File: config.mk
export PLATFORM = ihp-sg13g2
export DESIGN_NAME = chimp_game_ctrl
export DESIGN_NICKNAME = d
export VERILOG_FILES = /design/src/rtl/chimp_game_ctrl.sv
export SDC_FILE = /design/constraint.sdc
export NUM_CORES = 2
export LEC_CHECK = 0
export ABC_AREA = 0
export BUFFER_PORTS_ARGS = -buffer_cell sg13g2_buf_4
export CAP_MARGIN = 30
export CELL_PAD_IN_SITES_DETAIL_PLACEMENT = 0
export CELL_PAD_IN_SITES_GLOBAL_PLACEMENT = 1
export CORE_MARGIN = 22
export CORE_UTILIZATION = 51
export CTS_CLUSTER_DIAMETER = 40
export CTS_CLUSTER_SIZE = 7
export DETAILED_ROUTE_END_ITERATION = 6
export HOLD_SLACK_MARGIN = 0.15
export PLACE_DENSITY = 0.89
export SYNTH_ARGS = -nofsm -noshare
export SYNTH_HDL_FRONTEND = slang
export SYNTH_SLANG_ARGS = --single-unit
File: constraint.sdc
create_clock -name clk -period 2.7 [get_ports clk]
set_input_delay 0.27 -clock clk [delete_from_list [all_inputs] [get_ports clk]]
set_output_delay 0.27 -clock clk [all_outputs]
set_load 0.1 [all_outputs]
File: src/rtl/chimp_game_ctrl.sv
// Chimp-test game sequencer: LFSR tile placement on an 8x8 grid, ordered-click
// checking, level/strike/score tracking and a registered cell lookup for the renderer.
module chimp_game_ctrl #(
  parameter int          START_LEN   = 4,
  parameter int          MAX_LEN     = 16,
  parameter int          MAX_STRIKES = 3,
  parameter logic [15:0] LFSR_SEED   = 16'hACE1
) (
  input  logic       clk,
  input  logic       iReset,
  input  logic       iStart,
  input  logic       iClickValid,
  input  logic       iInBox,
  input  logic [2:0] iBoxX,
  input  logic [2:0] iBoxY,
  input  logic [2:0] iQueryX,
  input  logic [2:0] iQueryY,
  output logic [4:0] oQueryNum,
  output logic       oMasked,
  output logic [4:0] oLevel,
  output logic [2:0] oStrikes,
  output logic [4:0] oScore,
  output logic [2:0] oState,
  output logic       oDone
);

  typedef enum logic [2:0] {
    ST_IDLE  = 3'd0,
    ST_PLACE = 3'd1,
    ST_SHOW  = 3'd2,
    ST_PLAY  = 3'd3,
    ST_DONE  = 3'd4
  } state_t;

  localparam logic [4:0] START_L = 5'(START_LEN);
  localparam logic [4:0] MAX_L   = 5'(MAX_LEN);
  localparam logic [2:0] MAX_S   = 3'(MAX_STRIKES);

  state_t      state_q, state_d;
  logic [15:0] lfsr_q, lfsr_d;
  logic [4:0]  cell_q [64];
  logic [4:0]  cell_d [64];
  logic [4:0]  level_q, level_d;
  logic [4:0]  score_q, score_d;
  logic [4:0]  cnt_q, cnt_d;
  logic [4:0]  exp_q, exp_d;
  logic [4:0]  qnum_q, qnum_d;
  logic [2:0]  strikes_q, strikes_d;
  logic        masked_q, masked_d;
  logic        done_q, done_d;

  logic [5:0]  place_idx;
  logic [5:0]  click_idx;
  logic [4:0]  click_val;
  logic        click_hit;

  always_comb begin
    state_d   = state_q;
    level_d   = level_q;
    score_d   = score_q;
    cnt_d     = cnt_q;
    exp_d     = exp_q;
    strikes_d = strikes_q;
    masked_d  = masked_q;
    done_d    = done_q;
    cell_d    = cell_q;
    lfsr_d    = {lfsr_q[14:0], lfsr_q[15] ^ lfsr_q[13] ^ lfsr_q[12] ^ lfsr_q[10]};
    // Query reads the pre-update map, so a same-cycle write returns the old value.
    qnum_d    = cell_q[{iQueryY, iQueryX}];
    place_idx = lfsr_q[5:0];
    click_idx = {iBoxY, iBoxX};
    click_val = cell_q[click_idx];
    click_hit = iClickValid & iInBox & (click_val != 5'd0);

    case (state_q)
      ST_IDLE, ST_DONE: begin
        if (iStart) begin
          for (int i = 0; i < 64; i++) cell_d[i] = '0;
          level_d   = START_L;
          strikes_d = '0;
          score_d   = '0;
          masked_d  = 1'b0;
          done_d    = 1'b0;
          cnt_d     = 5'd1;
          state_d   = ST_PLACE;
        end
      end
      ST_PLACE: begin
        if (cell_q[place_idx] == 5'd0) begin
          cell_d[place_idx] = cnt_q;
          cnt_d = cnt_q + 5'd1;
          if (cnt_q == level_q) begin
            state_d  = ST_SHOW;
            exp_d    = 5'd1;
            masked_d = 1'b0;
          end
        end
      end
      ST_SHOW, ST_PLAY: begin
        if (click_hit) begin
          if (click_val == exp_q) begin
            cell_d[click_idx] = '0;
            exp_d    = exp_q + 5'd1;
            masked_d = 1'b1;
            state_d  = ST_PLAY;
            if (click_val == level_q) begin
              score_d = level_q;
              if (level_q == MAX_L) begin
                state_d = ST_DONE;
                done_d  = 1'b1;
              end else begin
                for (int i = 0; i < 64; i++) cell_d[i] = '0;
                level_d  = level_q + 5'd1;
                cnt_d    = 5'd1;
                masked_d = 1'b0;
                state_d  = ST_PLACE;
              end
            end
          end else begin
            strikes_d = strikes_q + 3'd1;
            // On game over the layout stays so the display can reveal the answer.
            if (strikes_d == MAX_S) begin
              state_d = ST_DONE;
              done_d  = 1'b1;
            end else begin
              for (int i = 0; i < 64; i++) cell_d[i] = '0;
              cnt_d    = 5'd1;
              masked_d = 1'b0;
              state_d  = ST_PLACE;
            end
          end
        end
      end
      default: state_d = ST_IDLE;
    endcase
  end

  always_ff @(posedge clk or negedge iReset) begin
    if (!iReset) begin
      state_q   <= ST_IDLE;
      lfsr_q    <= LFSR_SEED;
      for (int i = 0; i < 64; i++) cell_q[i] <= '0;
      level_q   <= START_L;
      score_q   <= '0;
      cnt_q     <= 5'd1;
      exp_q     <= 5'd1;
      qnum_q    <= '0;
      strikes_q <= '0;
      masked_q  <= 1'b0;
      done_q    <= 1'b0;
    end else begin
      state_q   <= state_d;
      lfsr_q    <= lfsr_d;
      cell_q    <= cell_d;
      level_q   <= level_d;
      score_q   <= score_d;
      cnt_q     <= cnt_d;
      exp_q     <= exp_d;
      qnum_q    <= qnum_d;
      strikes_q <= strikes_d;
      masked_q  <= masked_d;
      done_q    <= done_d;
    end
  end

  assign oQueryNum = qnum_q;
  assign oMasked   = masked_q;
  assign oLevel    = level_q;
  assign oStrikes  = strikes_q;
  assign oScore    = score_q;
  assign oState    = state_q;
  assign oDone     = done_q;

endmodule
==> summary by stage <==
Synthesis
In the synthesized netlist, the number of instances is 2854. In the synthesized netlist the dominant register cell turns out to be sg13g2_dfrbpq_1. The largest total area in the synthesized netlist belongs to sg13g2_dfrbpq_1. The synthesized area is 0.04784 mm^2.

For this run, the number of Yosys warnings is 1. The most common cell in the synthesized netlist is sg13g2_nor2_1. Sorting the synthesized cells by area gives the leading types as sg13g2_dfrbpq_1, sg13g2_mux4_1, sg13g2_a21o_1. After synthesis, the largest area contributor takes up 37.79% of total cell area. The share of the yosys chip area belonging to registers is 37.79%. Ranked by instance count, the synthesized netlist is headed by sg13g2_nor2_1, sg13g2_dfrbpq_1, sg13g2_a21o_1, sg13g2_buf_1, sg13g2_o21ai_1. The number of different library cells used by synthesis comes to 35. After synthesis the netlist holds a flip-flop and latch count of 369.

Synthesis produced a netlist with a net count of 2871. A synthesized cell averages 16.76 um^2.

Global route
Entering global routing, the biggest net connects 17 pins. The via count of the first global-routing pass was 26.41k. For this run, the total global-route usage over all layers was measured as 17.61%. The first-pass GRT wire length is 235000 um. Summed over all layers, the global routing overflow is 0. The initial antenna violation count is 0.

Floorplanning
The flow inserted 0 tap cells. The total die area is 0.1227 mm^2. The number of placement rows is 80. The initial core utilization is 51.74%. After floorplanning, the core was sized to cover 0.09246 mm^2. The x dimension of the die is 350.3 um. Measured along the y axis, the die boundary spans 350.3 um. 40 I/O pins were placed.

Hold path
The hold path startpoint is lfsr_q[8]. The path with the worst hold slack has its endpoint at lfsr_q[9]. The instance count along the most critical hold path is 0.

The worst hold path belongs to the class reg -> reg.

STA
At the pin with the least slew margin, the transition time is 587.1 ps. Headroom to the max-slew limit came out at 76.59%. The worst clock skew is 13.43 ps. The max-fanout violation count is 1. Based on the critical path, the design can be clocked at up to 0.3392 GHz. Summed over all failing endpoints, the final setup total negative slack is -49960 ps. In the post-route analysis, the smallest setup slack over all paths is -247.8 ps. The hold violation count in the final report is 0.

Setup repair after global routing could not meet its margin everywhere. The final count of pins violating max slew was 0. The final critical path time including I/O delays and setup is 2948 ps. In the finished design, the share of the clock period the worst path needs comes to 109.2%.

Setup violations remaining at the end of the flow were counted as 325.

Routing
In the routed layout, each cell is associated on average with a via count of 8.194. In the routed design, unresolved DRC markers number 0. The first detailed-routing pass took 5 iterations. The total detailed-routing wirelength is 170300 um. Across all layers, the routed design uses 28.30k vias. The wire length per cell is 49.32 um.

For this block, the initial DRC count from the detailed router was 3660. The count of antenna-violating nets left after detailed routing is 0.

Clock tree
Clock latency on the worst-skew pair, taken at its later pin, is 350 ps. The clock tree from TritonCTS is built. The clock sink count is 369. The number of levels in the clock H-tree is 4.

The maximum buffer depth of the clock tree is 3. The TritonCTS buffer count is 93. The clock slew at the register clock pins of the worst setup and hold paths is 20 ps. The tree is rooted in a sg13g2_buf_16.

Power
The part of the power in registers is 34.9%. The worst voltage drop across the vdd grid is 0.01395 V. Internal power comes to 16520 uW. The switching part of the total is 27.25%. The leakage power of the design is 2.639 uW. The power density relative to cell area is 389.8 mW/mm^2. The net switching power figure is 6189 uW. The share of total power dissipated in the clock network is 35.7%. The share of total power dissipated in combinational logic is 29.4%.

Cells and area
The final design utilization is 63.01%. The number of antenna diodes is 0. For this run, the number of standard cells in the final layout without fillers is 3454. The net count of the finished layout is 3419. The filler cells instantiated in the layout total 4353. The finished layout cell area is 0.05826 mm^2.

Of the cells placed in the final design, the portion with a size suffix greater than 1 is 17.14%. The signed area change from the synthesized netlist to the final layout is 21.79%.

Setup path
The setup slack of the most critical reg-to-reg path is -250 ps. The nature of the critical path startpoint is a register. The data required time of the worst path is 2920 ps. The maximum fanout count along the critical path is 7. The worst register-to-register path has a depth of 21.

The worst register-to-register path ends at cell_q[182]. STA puts the critical path data arrival time at 3160 ps. The setup path with the least slack is of type reg -> reg.

The critical path endpoint category is a register. The startpoint of the lowest-slack register-to-register path is lfsr_q[0].

Placed design
The half-perimeter wire length of the detailed placement result is 130200 um. The routability-driven placement congestion ratio is 0.7204. After detailed placement, the design holds a cell count of 3259. The cell area reported after detailed placement is 0.05192 mm^2. Port buffering added 39 buffers. At the placement stage, the worst setup path has a slack of -655.7 ps.

Outcome
The final reports fail on fanout limit, setup timing. The flow ran to the end, but the final reports show violations.

Run
Max-cap violations in this run came to 0.
## final cells by class
| class | instances | area, um^2 | area share [%] |
|---|---|---|---|
| flip-flops and latches | 369 | 18080 | 31.03 |
| clock buffers | 109 | 4792 | 8.225 |
| inverters | 44 | 244.9 | 0.4204 |
| clock inverters | 38 | 297.6 | 0.5107 |
| repair buffers | 859 | 10090 | 17.32 |
| multi-input cells | 2035 | 24760 | 42.49 |
## cell usage in the layout (no fill, tap or decap), types with 53 or more instances in the layout
master           instances
sg13g2_a21o_1          358
sg13g2_a21oi_1          78
sg13g2_a221oi_1         58
sg13g2_a22oi_1         121
sg13g2_buf_1           420
sg13g2_buf_16          123
sg13g2_buf_2           152
sg13g2_buf_4           171
sg13g2_buf_8           100
sg13g2_dfrbpq_1        367
sg13g2_inv_1            53
sg13g2_mux2_1          128
sg13g2_mux4_1          131
sg13g2_nand2_1         131
sg13g2_nand2b_1         64
sg13g2_nand3_1         130
sg13g2_nand4_1          61
sg13g2_nor2_1          386
sg13g2_o21ai_1         176
## state kept, by name, indices dropped and copies added, names as in the netlist
signal,cells
oStrikes,3
oDone,1
exp_q,5
oState,3
oQueryNum,5
oMasked,1
oScore,5
cell_q,320
lfsr_q,16
oLevel,5
cnt_q,5
## per-stage QoR
stage	power [uW]	hold slack (ps)
after global routing	23190	199.0
final	22710	195.8
after global placement	13240	184.7
after CTS	22290	193.1
after floorplan	11850	183.6
after detailed placement	13370	192.0
## critical path: stages, from the launching register on
cell	delay (ps)
sg13g2_dfrbpq_2	200
sg13g2_buf_16	90
sg13g2_buf_16	80
sg13g2_buf_2	90
sg13g2_buf_16	80
sg13g2_mux2_1	160
sg13g2_mux4_1	200
sg13g2_nor2b_1	130
sg13g2_a21o_1	110
sg13g2_and4_1	130
sg13g2_a22oi_1	140
sg13g2_buf_4	120
sg13g2_a21o_1	150
sg13g2_nand2b_1	100
sg13g2_a221oi_1	200
sg13g2_buf_4	180
sg13g2_buf_8	90
sg13g2_buf_16	80
sg13g2_buf_16	70
sg13g2_nand3_1	150
sg13g2_buf_4	140
sg13g2_a21o_1	120
## timing repair
| action | in CTS | in global routing |
|---|---|---|
| hold buffers | 2 | 0 |
| resized for setup | 54 | 27 |
| endpoints found under the setup margin | 333 | 331 |
| pin swaps | 25 | 15 |
| setup buffers | 40 | 8 |
| hold endpoints to repair | 2 | 0 |
## worst max-delay path by stage
stage               from     endpoint  slack [ps]  cells after the start
2_1_floorplan   iBoxX[0]   cell_q[45]         280                     17
5_1_grt        lfsr_q[0]  cell_q[154]        -290                     20
3_5_place_dp    iBoxX[2]  cell_q[151]        -660                     22
6_report       lfsr_q[0]  cell_q[182]        -250                     21
4_1_cts        lfsr_q[1]  cell_q[154]        -130                     20
3_3_place_gp    iBoxX[1]  cell_q[182]        -460                     18
## routing by layer
metal | up-vias | GRT usage (%) | wire length (um)
Metal2 | 13014 | 37.22 | 62080
Metal3 | 3050 | 27.07 | 70580
Metal5 | - | 1.269 | 6169
Metal1 | 11782 | - | -
Metal4 | 456 | 6.414 | 31520
## power groups by stage
| stage | registers (uW) | clock network (uW) | logic, uW |
|---|---|---|---|
| floorplan | 8060 | 0 | 3790 |
| finish | 7920 | 8110 | 6680 |
| detailed placement | 7970 | 0 | 5400 |
| global route | 7940 | 8330 | 6920 |
| CTS | 7920 | 8060 | 6310 |
| global placement | 7950 | 0 | 5280 |
## cell families (layout without fill, tap and decap cells)
group	Yosys count	after routing	share of synthesized area [%]
flip-flops	369	369	37.79
XOR/XNOR	12	12	0.3641
AND/OR/NAND/NOR	973	973	17.17
buffers and inverters	450	1050	10.56
multiplexers	259	259	15.29
AO/OA/AOI/OAI	791	791	18.83
(Power assumes the default switching activity.)
